==> src/rtl/cpu_defs.sv <==
// cpu_defs: definitions shared by the control sequencer, its bus interface
// and the bus monitor of the 8-bit CPU model.
//   - control-word bit indices and width
//   - opcode values and the opcode-defined check
//   - sequencer state encoding
//   - binary phase numbers and the one-hot T0 pattern of the phase ring
package cpu_defs;

    localparam int CTRL_W = 12;

    // Control-word bit positions
    localparam int PC_INC   = 0;
    localparam int PC_OUT   = 1;
    localparam int MAR_LOAD = 2;
    localparam int RAM_OUT  = 3;
    localparam int IR_LOAD  = 4;
    localparam int IR_OUT   = 5;
    localparam int ACC_LOAD = 6;
    localparam int ACC_OUT  = 7;
    localparam int B_LOAD   = 8;
    localparam int ALU_OUT  = 9;
    localparam int ALU_SUB  = 10;
    localparam int OUT_LOAD = 11;

    // Opcodes (upper nibble of the instruction byte)
    localparam logic [3:0] OP_NOP = 4'h0;
    localparam logic [3:0] OP_LDA = 4'h1;
    localparam logic [3:0] OP_ADD = 4'h2;
    localparam logic [3:0] OP_SUB = 4'h3;
    localparam logic [3:0] OP_OUT = 4'h4;
    localparam logic [3:0] OP_HLT = 4'hF;

    // Binary phase numbers used by the decoder
    localparam logic [2:0] PH_T0 = 3'd0;
    localparam logic [2:0] PH_T1 = 3'd1;
    localparam logic [2:0] PH_T2 = 3'd2;
    localparam logic [2:0] PH_T3 = 3'd3;
    localparam logic [2:0] PH_T4 = 3'd4;
    localparam logic [2:0] PH_T7 = 3'd7;

    // Ring value that marks T0 of an instruction
    localparam logic [7:0] T0_PATTERN = 8'h80;

    typedef enum logic [1:0] {
        ST_SYNC  = 2'd0,
        ST_RUN   = 2'd1,
        ST_HALT  = 2'd2,
        ST_FAULT = 2'd3
    } state_e;

    // Legal successor of a ring value: one left rotation
    function automatic logic [7:0] ring_next(input logic [7:0] s);
        return {s[6:0], s[7]};
    endfunction

    // Every opcode outside this set decodes as a NOP and flags illegal_op
    function automatic logic op_defined(input logic [3:0] op);
        return (op == OP_NOP) || (op == OP_LDA) || (op == OP_ADD) ||
               (op == OP_SUB) || (op == OP_OUT) || (op == OP_HLT);
    endfunction

endpackage

==> src/rtl/ctrl_seq_if.sv <==
// ctrl_seq_if: bundle between the timing-signal generator / instruction bus
// and the control sequencer.
//   signals    : one-hot phase ring from the generator
//   ir_data    : instruction byte from the bus
//   ctrl       : control word for the current phase
//   phase      : binary phase of signals (0 when not one-hot)
//   sg_rst_n   : active-low restart request to the generator
//   fault      : sequencer is in FAULT
//   err        : sticky ring-error flag
//   halted     : sequencer is in HALT
//   illegal_op : T2 pulse for an undefined opcode
//   instr_done : T7 pulse of a running instruction
// master = generator/bus side, slave = sequencer side.
interface ctrl_seq_if;
    import cpu_defs::*;

    logic [7:0]        signals;
    logic [7:0]        ir_data;
    logic [CTRL_W-1:0] ctrl;
    logic [2:0]        phase;
    logic              sg_rst_n;
    logic              fault;
    logic              err;
    logic              halted;
    logic              illegal_op;
    logic              instr_done;

    modport master (
        output signals, ir_data,
        input  ctrl, phase, sg_rst_n, fault, err, halted, illegal_op, instr_done
    );

    modport slave (
        input  signals, ir_data,
        output ctrl, phase, sg_rst_n, fault, err, halted, illegal_op, instr_done
    );

endinterface

==> src/rtl/phase_enc.sv <==
// phase_enc: one-hot phase ring to binary phase encoder.
//   onehot : ring value (bit7=T0, bit0=T1, ... bit6=T7)
//   phase  : binary phase number, 0 when onehot is not exactly one-hot
//   valid  : exactly one bit of onehot is set
// Purely combinational; shared with the bus monitor.
module phase_enc (
    input  logic [7:0] onehot,
    output logic [2:0] phase,
    output logic       valid
);

    always_comb begin
        // x & (x-1) clears the lowest set bit: zero result means at most one bit
        valid = (onehot != 8'd0) && ((onehot & (onehot - 8'd1)) == 8'd0);
        phase = 3'd0;
        for (int i = 0; i < 8; i++) begin
            // bit i is phase i+1; bit7 wraps around to T0
            if (onehot[i]) begin
                phase = 3'(i + 1);
            end
        end
        if (!valid) begin
            phase = 3'd0;
        end
    end

endmodule

==> src/rtl/ctrl_seq.sv <==
// ctrl_seq: control sequencer of the 8-bit CPU model.
// Follows the one-hot phase ring of the timing-signal generator, checks that
// it advances by exactly one rotation per clock, latches the opcode at the
// end of T1 and decodes opcode x phase into the control word.
// A broken ring sends the sequencer into a 2-cycle FAULT that holds the
// generator in restart (sg_rst_n low), after which it resynchronises on T0.
//   clk : system clock, rising edge
//   rst : synchronous reset, active-high
//   bus : ctrl_seq_if slave (ring/instruction in, control word and status out)
// ctrl, phase, illegal_op and instr_done are combinational from the ring,
// state and opcode register; sg_rst_n, fault, err and halted are registered.
module ctrl_seq
    import cpu_defs::*;
(
    input logic        clk,
    input logic        rst,
    ctrl_seq_if.slave  bus
);

    state_e      state_q, state_d;
    logic [7:0]  prev_sig_q, prev_sig_d;
    logic [3:0]  opcode_q, opcode_d;
    logic        fault_cnt_q, fault_cnt_d;
    logic        sg_rst_n_q, sg_rst_n_d;
    logic        fault_q, fault_d;
    logic        err_q, err_d;
    logic        halted_q, halted_d;

    logic [2:0]  enc_phase;
    logic        enc_valid;
    logic        ring_ok;
    logic        sync_hit;

    logic [CTRL_W-1:0] ctrl_w;
    logic              illegal_w;
    logic              done_w;

    // Operand nibble is consumed by the datapath, not by the sequencer
    logic unused_ir_lo;
    assign unused_ir_lo = ^bus.ir_data[3:0];

    phase_enc u_phase_enc (
        .onehot (bus.signals),
        .phase  (enc_phase),
        .valid  (enc_valid)
    );

    // Only meaningful in RUN, where prev_sig_q always holds a one-hot value
    assign ring_ok  = enc_valid && (bus.signals == ring_next(prev_sig_q));
    assign sync_hit = (bus.signals == T0_PATTERN);

    function automatic logic [CTRL_W-1:0] microcode(input logic [3:0] op,
                                                    input logic [2:0] ph);
        logic [CTRL_W-1:0] w;
        w = '0;
        case (ph)
            PH_T0: begin
                w[PC_OUT]   = 1'b1;
                w[MAR_LOAD] = 1'b1;
            end
            PH_T1: begin
                w[RAM_OUT]  = 1'b1;
                w[IR_LOAD]  = 1'b1;
                w[PC_INC]   = 1'b1;
            end
            PH_T2: begin
                if ((op == OP_LDA) || (op == OP_ADD) || (op == OP_SUB)) begin
                    w[IR_OUT]   = 1'b1;
                    w[MAR_LOAD] = 1'b1;
                end else if (op == OP_OUT) begin
                    w[ACC_OUT]  = 1'b1;
                    w[OUT_LOAD] = 1'b1;
                end
            end
            PH_T3: begin
                if (op == OP_LDA) begin
                    w[RAM_OUT]  = 1'b1;
                    w[ACC_LOAD] = 1'b1;
                end else if ((op == OP_ADD) || (op == OP_SUB)) begin
                    w[RAM_OUT]  = 1'b1;
                    w[B_LOAD]   = 1'b1;
                end
            end
            PH_T4: begin
                if ((op == OP_ADD) || (op == OP_SUB)) begin
                    w[ALU_OUT]  = 1'b1;
                    w[ACC_LOAD] = 1'b1;
                    w[ALU_SUB]  = (op == OP_SUB);
                end
            end
            default: w = '0;
        endcase
        return w;
    endfunction

    // State register
    always_ff @(posedge clk) begin
        if (rst) begin
            state_q     <= ST_SYNC;
            prev_sig_q  <= '0;
            opcode_q    <= '0;
            fault_cnt_q <= 1'b0;
            sg_rst_n_q  <= 1'b1;
            fault_q     <= 1'b0;
            err_q       <= 1'b0;
            halted_q    <= 1'b0;
        end else begin
            state_q     <= state_d;
            prev_sig_q  <= prev_sig_d;
            opcode_q    <= opcode_d;
            fault_cnt_q <= fault_cnt_d;
            sg_rst_n_q  <= sg_rst_n_d;
            fault_q     <= fault_d;
            err_q       <= err_d;
            halted_q    <= halted_d;
        end
    end

    // Next-state logic
    always_comb begin
        state_d     = state_q;
        opcode_d    = opcode_q;
        fault_cnt_d = fault_cnt_q;
        err_d       = err_q;
        prev_sig_d  = bus.signals;

        case (state_q)
            ST_SYNC: begin
                if (sync_hit) begin
                    state_d = ST_RUN;
                end
            end
            ST_RUN: begin
                if (!ring_ok) begin
                    state_d     = ST_FAULT;
                    fault_cnt_d = 1'b0;
                    opcode_d    = '0;
                    err_d       = 1'b1;
                end else begin
                    if (enc_phase == PH_T1) begin
                        opcode_d = bus.ir_data[7:4];
                    end
                    if ((enc_phase == PH_T2) && (opcode_q == OP_HLT)) begin
                        state_d = ST_HALT;
                    end
                end
            end
            ST_HALT: begin
                state_d = ST_HALT;
            end
            ST_FAULT: begin
                // Two FAULT cycles: counter 0 then 1, then back to SYNC
                fault_cnt_d = 1'b1;
                if (fault_cnt_q) begin
                    state_d = ST_SYNC;
                end
            end
            default: begin
                state_d = ST_SYNC;
            end
        endcase

        // Status flags are registered images of the state being entered
        sg_rst_n_d = (state_d != ST_FAULT);
        fault_d    = (state_d == ST_FAULT);
        halted_d   = (state_d == ST_HALT);
    end

    // Output decode
    always_comb begin
        ctrl_w    = '0;
        illegal_w = 1'b0;
        done_w    = 1'b0;

        case (state_q)
            ST_SYNC: begin
                if (sync_hit) begin
                    ctrl_w = microcode(opcode_q, PH_T0);
                end
            end
            ST_RUN: begin
                if (ring_ok) begin
                    ctrl_w    = microcode(opcode_q, enc_phase);
                    illegal_w = (enc_phase == PH_T2) && !op_defined(opcode_q);
                    done_w    = (enc_phase == PH_T7);
                end
            end
            default: begin
                ctrl_w = '0;
            end
        endcase

        if (rst) begin
            ctrl_w    = '0;
            illegal_w = 1'b0;
            done_w    = 1'b0;
        end
    end

    assign bus.ctrl       = ctrl_w;
    assign bus.phase      = rst ? 3'd0 : enc_phase;
    assign bus.illegal_op = illegal_w;
    assign bus.instr_done = done_w;
    assign bus.sg_rst_n   = sg_rst_n_q;
    assign bus.fault      = fault_q;
    assign bus.err        = err_q;
    assign bus.halted     = halted_q;

endmodule

==> src/flat_wrapper.sv <==
// flat-port wrapper written by rule: the top's interface ports become plain ports
module ctrl_seq_flat import cpu_defs::*;
  (clk, rst, bus_signals, bus_ir_data, bus_ctrl, bus_phase, bus_sg_rst_n, bus_fault, bus_err, bus_halted, bus_illegal_op, bus_instr_done);
  ctrl_seq_if bus_i ();
  input logic clk;
  input logic rst;
  input wire logic [$bits(bus_i.signals)-1:0] bus_signals;
  input wire logic [$bits(bus_i.ir_data)-1:0] bus_ir_data;
  output wire logic [$bits(bus_i.ctrl)-1:0] bus_ctrl;
  output wire logic [$bits(bus_i.phase)-1:0] bus_phase;
  output wire logic [$bits(bus_i.sg_rst_n)-1:0] bus_sg_rst_n;
  output wire logic [$bits(bus_i.fault)-1:0] bus_fault;
  output wire logic [$bits(bus_i.err)-1:0] bus_err;
  output wire logic [$bits(bus_i.halted)-1:0] bus_halted;
  output wire logic [$bits(bus_i.illegal_op)-1:0] bus_illegal_op;
  output wire logic [$bits(bus_i.instr_done)-1:0] bus_instr_done;
  assign bus_i.signals = bus_signals;
  assign bus_i.ir_data = bus_ir_data;
  assign bus_ctrl = bus_i.ctrl;
  assign bus_phase = bus_i.phase;
  assign bus_sg_rst_n = bus_i.sg_rst_n;
  assign bus_fault = bus_i.fault;
  assign bus_err = bus_i.err;
  assign bus_halted = bus_i.halted;
  assign bus_illegal_op = bus_i.illegal_op;
  assign bus_instr_done = bus_i.instr_done;
  ctrl_seq u_core (.clk(clk), .rst(rst), .bus(bus_i));
endmodule
==> config.mk <==
export PLATFORM = ihp-sg13g2
export DESIGN_NAME = ctrl_seq_flat
export DESIGN_NICKNAME = d
export VERILOG_FILES = /design/src/rtl/cpu_defs.sv /design/src/rtl/ctrl_seq_if.sv /design/src/rtl/phase_enc.sv /design/src/rtl/ctrl_seq.sv /design/src/flat_wrapper.sv
export SDC_FILE = /design/constraint.sdc
export NUM_CORES = 1
export LEC_CHECK = 0
export ABC_AREA = 1
export BUFFER_PORTS_ARGS = -buffer_cell sg13g2_buf_4
export CORE_UTILIZATION = 53
export DETAILED_ROUTE_END_ITERATION = 12
export PLACE_DENSITY = 0.81
export SETUP_SLACK_MARGIN = 0.15
export SLEW_MARGIN = 25
export SYNTH_ARGS = -nofsm -noshare
export SYNTH_HDL_FRONTEND = slang
export SYNTH_SLANG_ARGS = --single-unit
==> constraint.sdc <==
create_clock -name clk -period 2.4 [get_ports clk]
set_clock_uncertainty 0.15 [all_clocks]
set_input_delay 0.6 -clock clk [delete_from_list [all_inputs] [get_ports clk]]
set_output_delay 0.6 -clock clk [all_outputs]
set_load 0.1 [all_outputs]
==> results of run 1 <==
==> where the power goes <==
group	switching, mW	internal, mW
combinational	0.134	0.0690
clock	0.0860	0.0431
sequential	0.0125	0.458
==> layout make-up <==
type | instances | area, sq um
tie | 19 | 137.9
clock inverter | 1 | 5.443
multi-input combinational | 134 | 1288
clock buffer | 5 | 45.36
sequential | 19 | 930.8
inverter | 25 | 166.9
timing repair buffer | 102 | 1502
fill | 48 | 117.9
==> routing by layer <==
layer	wire length, um	share of wire, %
Metal2	4599	47
Metal3	3291	34
Metal4	1797	19
Metal5	0	0
==> worst min-delay path by stage <==
stage                         endpoint  slack [ns]  depth (start not counted)                from
floorplan           u_core.fault_cnt_q        0.13                          2  u_core.fault_cnt_q
global placement        u_core.bus.err        0.14                          2      u_core.bus.err
detailed placement  u_core.fault_cnt_q        0.14                          2  u_core.fault_cnt_q
CTS                 u_core.fault_cnt_q        0.16                          2  u_core.fault_cnt_q
global route            u_core.bus.err        0.21                          2      u_core.bus.err
finish                  u_core.bus.err        0.19                          2      u_core.bus.err
==> flip-flops by register name, summed over array words and instances, names as in the netlist <==
name / flops
u_core.bus.sg_rst_n: 1
u_core.fault_cnt_q: 1
u_core.prev_sig_q: 8
u_core.state_q: 2
u_core.opcode_q: 4
u_core.bus.err: 1
u_core.bus.halted: 1
u_core.bus.fault: 1
==> critical path, delay by kind of cell <==
kind            cells  cell delay, ns
simple gates        7            1.01
buf+inv             3            0.32
compound gates      1            0.17
==> layout by cell type (no fill, tap or decap), drive strengths merged <==
cell	count
buf	107
nand2	35
nor2	33
inv	26
nand3	20
dfrbpq	19
tiehi	19
nor2b	13
xor2	8
o21ai	5
a21oi	5
nor3	5
nand2b	3
xnor2	2
nor4	2
nand4	1
and2	1
a22oi	1
==> cell families (layout without fill, tap and decap cells) <==
| logic type | count (synthesis) | in the layout |
|---|---|---|
| AOI/OAI and AO/OA | 11 | 11 |
| and+or+nand+nor | 113 | 113 |
| xor gates and xnor gates | 10 | 10 |
| DFF | 19 | 19 |
| buffers and inverters | 29 | 133 |
| other | 1 | 19 |
==> stage by stage <==
stage	total power [mW]	instances
after global routing	0.8238	305
after CTS	0.7631	294
after detailed placement	0.6410	281
final	0.8021	305
after floorplan	0.5799	201
after global placement	0.6315	281
==> what timing repair did <==
action                     4_1_cts  5_1_grt
setup buffers                    7       11
setup endpoints to repair       17       17
resized for setup               36       21
pin swaps                       17       13
cloned                           0        0
==> out/metrics.cfg, run 1 <==
[status]
outcome=complete, but fails checks
violations=setup timing

[floorplan]
die-area_sq_mm=0.01018
initial_utilization_pct=54.89
io_pins=39
die_w_um=100.9
die_h_um=100.9
nWellTaps=0
num_rows=17
core_sq_mm=0.004195

[clock_network]
cts.sinks=19
cts_tree=built
cts_hold_buffers=0
cts_buffer_depth=2
htreeDepth=2
clk_latency_ns=0.21
clk_pin_slew_ns=0.07
cts_buffers=5
cts_root_buf=buf_2

[routing]
vias=1955
drt-total-wl_mm=9.689
firstDrtPassIters=4
postRouteAntennaNets=0
first_iter_violations=306
routed_via_density=6.410
drc=0
avgRoutedWirePerCell_um=31.77

[setup_path]
crit_required_ns=1.65
crit_chain=buf_16 > nor2_2 > nand3_1 > nand2b_1 > nor2b_2 > buf_1 > nand4_1 > nor2_2 > nand2b_1 > o21ai_1 > buf_8
crit_end=bus_ctrl[2]
slowest_stage=nand4_1
criticalPathCategory=in2out
reg2reg_slack_ns=0.40
r2r_end=u_core.opcode_q[2]
path_max_fanout=4
max_stage_delay_ns=0.21
worst-endpoint-arrival_ns=2.10
rr_worst_depth=13
cp-start-kind=primary input
end_kind=primary output
reg2reg_from=u_core.state_q[0]
critical_path.startpoint=bus_signals[4]

[synthesis]
synth_most_common_cell=nand2_1
synthCells=183
yosys-top-cells-count=nand2_1 (31), nor2_1 (28), inv_1 (24)
ys_ff_latch=19
synth_compound_area_share_pct=4.411
syn_area_per_cell_sq_um=12.58
synth-simple-area-share_pct=41.29
mappedNetlistArea_sq_mm=0.002302
synth_top_flop_cell=dfrbpq_1
synth.mux.area_fraction_pct=0
yosys_warnings=1
synth_xor_area_share_pct=6.304
synth_comb_area_leader=simple AND/OR/NAND/NOR gates
yosysTopAreaCellShare_pct=40.43
yosysTopAreaCell=dfrbpq_1
synth-seq-area-share_pct=40.43
ys_types=23
ys_top_cells_by_area=dfrbpq_1 (40%), nand2_1 (9.8%), nor2_1 (8.8%)

[timing]
worst_pin_slew_ns=0.4080
finalSetupTns_ns=-6.123
hold_slack_ns=0.1899
period_minus_slack_ns=2.849
setup_viol_count_final=17
final_hold_viol_count=0
finalMaxSlewViolations=0
slew_headroom_pct=83.73
fmax_mhz=351.0
setup_ws_ns=-0.4491
rsz0062_at_grt=yes
min_period_over_period_pct=118.7
fanout_violations=0

[placement]
pre_cts_ws_ns=-0.2707
place_area_sq_mm=0.003360
place.gp.congestion=0.4941
port_buffers=34
dp_hpwl_mm=4.463

[finish]
drive_above_1_share_pct=30.82
final_cell_area_sq_mm=0.004077
area_growth_pct=77.07
nets=324
num_antenna_cells=0
final_util_pct=97.19

[grt]
grt_pass1_vias=1682
grt_usage_pct=10.12
antenna_found_initial=0
grt_use_metal4_pct=2.883
grt_max_degree=9
grt.busiest_layer=Metal2
overflow=0
grt_util_metal2_pct=28.21
grt_pass1_wl_mm=11.37
metal3_usage_pct=12.13

[power]
leakagePower_nw=69.56
ir_drop_v=0.002804
powerDensity_mw_per_mm2=196.7

[job]
maxCapViolCount=0

[worst_hold_path]
hp-class=reg2reg

No activity file was read; power rests on OpenSTA's default activity.
==> inputs of run 2 (changes only) <==
Clock period 2.4 ns to 2.9 ns, I/O delays scaled along.
==> run 2 against run 1 <==
  * The flow still finishes with violations (setup timing)
  * Utilization down 10 points
  * Largest power group unchanged
  * Critical endpoint unchanged
  * Wire length down 35%
  * Via count down 21%
  * Global-route usage down 2.7 points
==> out/metrics.cfg, run 2 (synthesis gave the netlist of run 1 again) <==
[status]
outcome=complete, but fails checks
violations=setup timing

[power]
powerDensity_mw_per_mm2=170.2  ; -13%
leakagePower_nw=75.68  ; +8.8%
fin_total_pwr_uw=621.9  ; -22%
ir_drop_v=0.001480  ; -47%

[finish]
largest_register_ffs=8  ; unchanged
final_common_cell=nand2_1
regMostFlops=u_core.prev_sig_q
mostFrequentLayoutCells=nand2_1 (24), buf_1 (23), nand3_1 (20), nor2_1 (20)
drive_above_1_share_pct=32.96  ; +2.1 points
reg_top3=u_core.prev_sig_q x8, u_core.opcode_q x4, u_core.state_q x2
final_cells=270  ; -11%
final_util_pct=87.11  ; -10 points
nets=289  ; -11%
num_antenna_cells=0  ; unchanged
area_growth_pct=58.71

[setup_path]
slowest_stage=nor2b_2
cp-start-kind=primary input
worst-endpoint-arrival_ns=2.09  ; about the same
end_kind=primary output
max_stage_delay_ns=0.15  ; -0.06 ns
reg2reg_slack_ns=1.18  ; +0.78 ns
crit_required_ns=2.03  ; +0.38 ns
reg2reg_from=u_core.prev_sig_q[1]
criticalPathCategory=in2out
rr_worst_depth=13  ; unchanged
path_max_fanout=5  ; +1
r2r_end=u_core.bus.halted
crit_top_cell=nand3_1
crit_chain=buf_16 > nor2_2 > nand3_1 > nand2b_1 > nor2b_2 > nand3_1 > nor3_2 > nand2_2 > buf_1 > buf_2 > o21ai_1 > buf_8

[grt]
antenna_found_initial=0  ; unchanged
grt_pass1_wl_mm=8.553  ; -25%
grt_usage_pct=7.432  ; -2.7 points
grt_max_degree=9  ; unchanged
grt_pass1_vias=1372  ; -18%
overflow=0  ; unchanged

[routing]
routed_via_density=5.707  ; -11%
dr_wl_metal4_um=699  ; -61%
drt-total-wl_mm=6.330  ; -35%
postRouteAntennaNets=0  ; unchanged
avgRoutedWirePerCell_um=23.44  ; -26%
vias=1541  ; -21%
drc=0  ; unchanged
first_iter_violations=179  ; -42%
detailroute.wirelength.metal3_mm=2.241  ; -32%
metal2Wirelength_mm=3.367  ; -27%
firstDrtPassIters=4  ; unchanged

[clock_network]
clk_latency_ns=0.19  ; -0.02 ns
cts_hold_buffers=0  ; unchanged
htreeDepth=2  ; unchanged
cts_root_buf=buf_2
cts_buffers=5  ; unchanged
cts_buffer_depth=2  ; unchanged
cts_tree=built
cts.sinks=19  ; unchanged
clk_pin_slew_ns=0.06  ; about the same

[timing]
period_minus_slack_ns=2.962
setup_viol_count_final=8  ; -9
worst_pin_slew_ns=0.3760  ; -0.03205 ns
min_period_over_period_pct=102.1
final_hold_viol_count=0  ; unchanged
fmax_mhz=337.7
slew_headroom_pct=85.00  ; +1.3 points
fanout_violations=0  ; unchanged
hold_slack_ns=0.1694  ; -0.02049 ns
rsz0062_at_grt=yes
setup_ws_ns=-0.06153  ; +0.3876 ns
finalMaxSlewViolations=0  ; unchanged

[placement]
port_buffers=34  ; unchanged
pre_cts_ws_ns=0.003633  ; +0.2744 ns
place.gp.congestion=0.4889  ; -1.1%
dp_hpwl_mm=3.886  ; -13%
dp_cells=241  ; -14%

[worst_hold_path]
hold_start=u_core.fault_cnt_q
holdPathStages=2  ; unchanged
hp-class=reg2reg
hold_end=u_core.fault_cnt_q

[floorplan]
num_rows=17  ; unchanged
die_w_um=100.9  ; unchanged
io_pins=39  ; unchanged
die_h_um=100.9  ; unchanged
nWellTaps=0  ; unchanged
core_sq_mm=0.004195  ; unchanged
initial_utilization_pct=54.89  ; unchanged
die-area_sq_mm=0.01018  ; unchanged

[job]
maxCapViolCount=0  ; unchanged

## run 2: changes by cell type in the layout (fill, tap and decap cells not counted), sizes merged
cell,delta
buf,-35
## run 2: metal layers
layer	track usage, %	part of all wire, %
Metal2	21.60	53
Metal3	9.367	35
Metal4	0.6144	11
Metal5	0	0.35
## run 2: what timing repair did
action	CTS	global route
pin swaps	13	19
endpoints found under the setup margin	14	15
gates resized for setup	28	19
setup buffers	9	14
## run 2: layout make-up
| cell class | count | area (sq um) |
|---|---|---|
| clock buffers | 5 | 45.36 |
| tie cells | 19 | 137.9 |
| flip-flops and latches | 19 | 930.8 |
| multi-input cells | 134 | 1297 |
| repair buffers | 67 | 1081 |
| fillers | 128 | 540.7 |
| inverters | 25 | 156.0 |
| clock inverters | 1 | 5.443 |
## run 2: worst max path at each step
stage	startpoint	end	slack (ns)	depth (start not counted)
after global routing	bus_signals[3]	bus_ctrl[2]	-0.17	12
after global placement	bus_signals[0]	bus_ctrl[10]	0.06	14
after floorplan	bus_signals[1]	bus_ctrl[11]	-0.24	10
after CTS	bus_signals[4]	bus_ctrl[11]	0.07	11
final	bus_signals[3]	bus_ctrl[2]	-0.06	12
after detailed placement	bus_signals[3]	bus_ctrl[3]	0.004	13
## run 2: per-stage QoR
stage / instance area, sq um / TNS [ns]
after floorplan: 2526 / -0.8237
after global placement: 3039 / 0
after detailed placement: 3039 / 0
after CTS: 3427 / 0
after global routing: 3654 / -1.853
final: 3654 / -0.1840
## run 2: where the power goes
group	total, mW	switching (mW)	internal (mW)
sequential	0.388	0.00817	0.380
clock	0.0924	0.0570	0.0354
combinational	0.142	0.0898	0.0517
total	0.622	0.155	0.467
## run 2: worst max-delay path, delay by kind of cell
kind | cells | cell delay (ns)
buf+inv | 4 | 0.37
simple gates | 7 | 0.84
compound gates | 1 | 0.15
==> inputs of run 3 (changes only) <==
Settings changed: CORE_UTILIZATION 53 to 54, SYNTH_HIERARCHICAL set to 1.
==> run 3 against run 2 <==
  * The run still ends with setup timing unresolved
  * Sequential power down 1%
  * Final area is 3.8% higher
  * First-iteration DRC count is 25% lower
  * Wire length decreased by 0.17%
  * Synthesized cell count rose by 9.3%
  * Non-clock buffer count rose by 2
  * Maximum frequency decreased by 1.7%
  * Utilization up 1.4 points
  * Clock power down 5.5%
  * Critical path type unchanged
  * Critical endpoint unchanged
  * Largest cell class unchanged
==> out/metrics.cfg, run 3 <==
[synthesis]
ys_ff_latch=19  ; unchanged
synth_top_flop_cell=dfrbpq_1
synth-seq-area-share_pct=38.31  ; -2.1 points
yosys-top-cells-count=nand2_1 (40), inv_1 (27), nor2_1 (23)
synth_most_common_cell=nand2_1
mappedNetlistArea_sq_mm=0.002429  ; +5.5%
synth_xor_area_share_pct=2.390  ; -3.9 points
ys_types=23  ; unchanged
synth_compound_area_share_pct=5.601  ; +1.2 points
synth-simple-area-share_pct=43.02  ; +1.7 points
yosysTopAreaCellShare_pct=38.31  ; -2.1 points
synthCells=200  ; +9.3%
synth.mux.area_fraction_pct=0  ; unchanged
yosysTopAreaCell=dfrbpq_1
synth_comb_area_leader=simple AND/OR/NAND/NOR gates
yosys_warnings=5  ; +4
ys_top_cells_by_area=dfrbpq_1 (38%), nand2_1 (12%), nor2_1 (6.9%)
syn_area_per_cell_sq_um=12.15  ; -3.5%

[power]
leakagePower_nw=70.77  ; -6.5%
ir_drop_v=0.002578  ; +74%
powerDensity_mw_per_mm2=158.6  ; -6.8%

[timing]
fmax_mhz=331.9  ; -1.7%
setup_viol_count_final=13  ; +5
slew_headroom_pct=92.31  ; +7.3 points
final_hold_viol_count=0  ; unchanged
min_period_over_period_pct=103.9  ; +1.8 points
period_minus_slack_ns=3.013  ; +0.05165 ns
worst_pin_slew_ns=0.1928  ; -0.1832 ns
fanout_violations=0  ; unchanged
finalSetupTns_ns=-0.7536  ; -0.5696 ns
finalMaxSlewViolations=0  ; unchanged
rsz0062_at_grt=yes
setup_ws_ns=-0.1132  ; -0.05165 ns

[floorplan]
nWellTaps=0  ; unchanged
die_h_um=102.1  ; +1.2%
core_sq_mm=0.004287  ; +2.2%
initial_utilization_pct=56.67  ; +1.8 points
num_rows=17  ; unchanged
io_pins=39  ; unchanged
die-area_sq_mm=0.01042  ; +2.3%
die_w_um=102.1  ; +1.2%

[setup_path]
rr_worst_depth=12  ; -1
cp_num_buf_inv=5  ; +1
path_max_fanout=6  ; +1
r2r_end=u_core/opcode_q[0]
criticalPathCategory=in2out
crit_top_cell=nor2_2
worst-endpoint-arrival_ns=2.14  ; +0.05 ns
end_kind=primary output
cp-start-kind=primary input
slowest_stage=buf_1
crit_chain=buf_16 > nor2_2 > buf_1 > a21oi_1 > nor2_2 > and2_1 > nand2_2 > nor2_2 > nor2b_2 > nand3_1 > buf_8 > buf_8 > nor2_2 > nor2b_2 > nand2_2 > buf_8
max_stage_delay_ns=0.12  ; -0.03 ns
crit_required_ns=2.03  ; about the same
reg2reg_from=u_core/state_q[0]
path_delay_family=simple AND/OR/NAND/NOR gates
reg2reg_slack_ns=1.39  ; +0.21 ns

[grt]
grt_usage_pct=7.965  ; +0.53 points
grt_max_degree=9  ; unchanged
grt_pass1_vias=1513  ; +10%
antenna_found_initial=0  ; unchanged
overflow=0  ; unchanged
grt_pass1_wl_mm=9.216  ; +7.8%

[clock_network]
clk_latency_ns=0.19  ; about the same
cts_root_buf=buf_2
cts_buffer_depth=2  ; unchanged
cts_hold_buffers=0  ; unchanged
htreeDepth=2  ; unchanged
cts_buffers=5  ; unchanged
clk_pin_slew_ns=0.05  ; about the same
cts_tree=built
cts.sinks=19  ; unchanged

[routing]
drt-total-wl_mm=6.319  ; -0.17%
avgRoutedWirePerCell_um=21.94  ; -6.4%
postRouteAntennaNets=0  ; unchanged
vias=1580  ; +2.5%
firstDrtPassIters=4  ; unchanged
drc=0  ; unchanged
first_iter_violations=135  ; -25%
routed_via_density=5.486  ; -3.9%

[finish]
final_util_pct=88.49  ; +1.4 points
regMostFlops=u_core/prev_sig_q
nets=307  ; +6.2%
num_antenna_cells=0  ; unchanged
reg_top3=u_core/prev_sig_q x8, u_core/opcode_q x4, u_core/state_q x2
mostFrequentLayoutCells=nand2_1 (35), buf_1 (25), inv_1 (22), buf_8 (22)
fillCellCount=144  ; +13%
area_growth_pct=56.16
drive_above_1_share_pct=36.46  ; +3.5 points
largest_register_ffs=8  ; unchanged
final_cells=288  ; +6.7%
final_common_cell=nand2_1

[status]
outcome=complete, but fails checks
violations=setup timing

[placement]
port_buffers=34  ; unchanged
pre_cts_ws_ns=-0.05863  ; -0.06227 ns
place.gp.congestion=0.5079  ; +3.9%
dp_cells=257  ; +6.6%
dp_hpwl_mm=4.153  ; +6.9%

[worst_hold_path]
hold_end=u_core/bus.err
hp-class=reg2reg
hold_start=u_core/bus.err
holdPathStages=2  ; unchanged

[job]
maxCapViolCount=0  ; unchanged

[run 3: worst register-to-register path, stage delays in order, from the launching register on]
cell and delay [ns]:
dfrbpq_1 0.24, inv_4 0.05, nor2_2 0.12, inv_2 0.06, nor2_2 0.06, nand3_1 0.12, buf_8 0.12, buf_8 0.07
nor2b_2 0.10, buf_1 0.10, buf_1 0.10, nand2_1 0.07, nand2_1 0.05
[run 3: timing repair]
action | CTS | global route
cloned | 0 | 0
setup buffers | 15 | 10
setup endpoints to repair | 14 | 17
pin swaps | 12 | 12
resized for setup | 30 | 19
[run 3: cell type report]
| type | count | area [sq um] | area share (%) |
|---|---|---|---|
| clock buffer | 5 | 45.36 | 1.196 |
| clock inverter | 1 | 5.443 | 0.1435 |
| inverter | 34 | 219.5 | 5.787 |
| multi-input combinational | 141 | 1375 | 36.25 |
| sequential | 19 | 930.8 | 24.53 |
| tie | 19 | 137.9 | 3.635 |
| timing repair buffer | 69 | 1080 | 28.46 |
[run 3: worst max-delay path by stage]
stage / startpoint / endpoint / slack (ns) / cells past startpoint
after detailed placement: bus_signals[4] / bus_illegal_op / -0.06 / 14
after global placement: bus_signals[4] / bus_ctrl[2] / 0.006 / 16
after global routing: bus_signals[4] / bus_ctrl[2] / -0.21 / 14
final: bus_signals[4] / bus_ctrl[2] / -0.11 / 16
after CTS: bus_signals[3] / bus_illegal_op / 0.01 / 14
after floorplan: bus_signals[4] / bus_ctrl[11] / -0.29 / 13
[run 3: through the flow]
stage	cell area, sq um	power [mW]	hold WS (ns)
floorplan	2687	0.4689	0.1281
global placement	3184	0.5031	0.1382
detailed placement	3184	0.5080	0.1493
CTS	3594	0.6017	0.1646
global route	3794	0.6285	0.1809
finish	3794	0.6016	0.1589
[run 3: where the power goes]
part	internal (mW)	switching (mW)
Combinational	0.0494	0.0813
Clock	0.0352	0.0521
Sequential	0.375	0.00874
Total	0.459	0.142
[run 3: cells by family (layout without fill, tap and decap cells)]
family                    after synthesis  after routing
and+or+nand+nor                       122            122
DFF                                    19             19
buffers and inverters                  39            109
xor gates and xnor gates                4              4
other                                   1             19
AOI/OAI and AO/OA                      15             15
[run 3: routing by layer]
metal,up-vias,global-route usage [%],routed length (um)
Metal5,-,0,0
Metal4,0,0.7032,571
Metal3,98,10.76,2241
Metal2,691,22.13,3506
Metal1,791,-,-
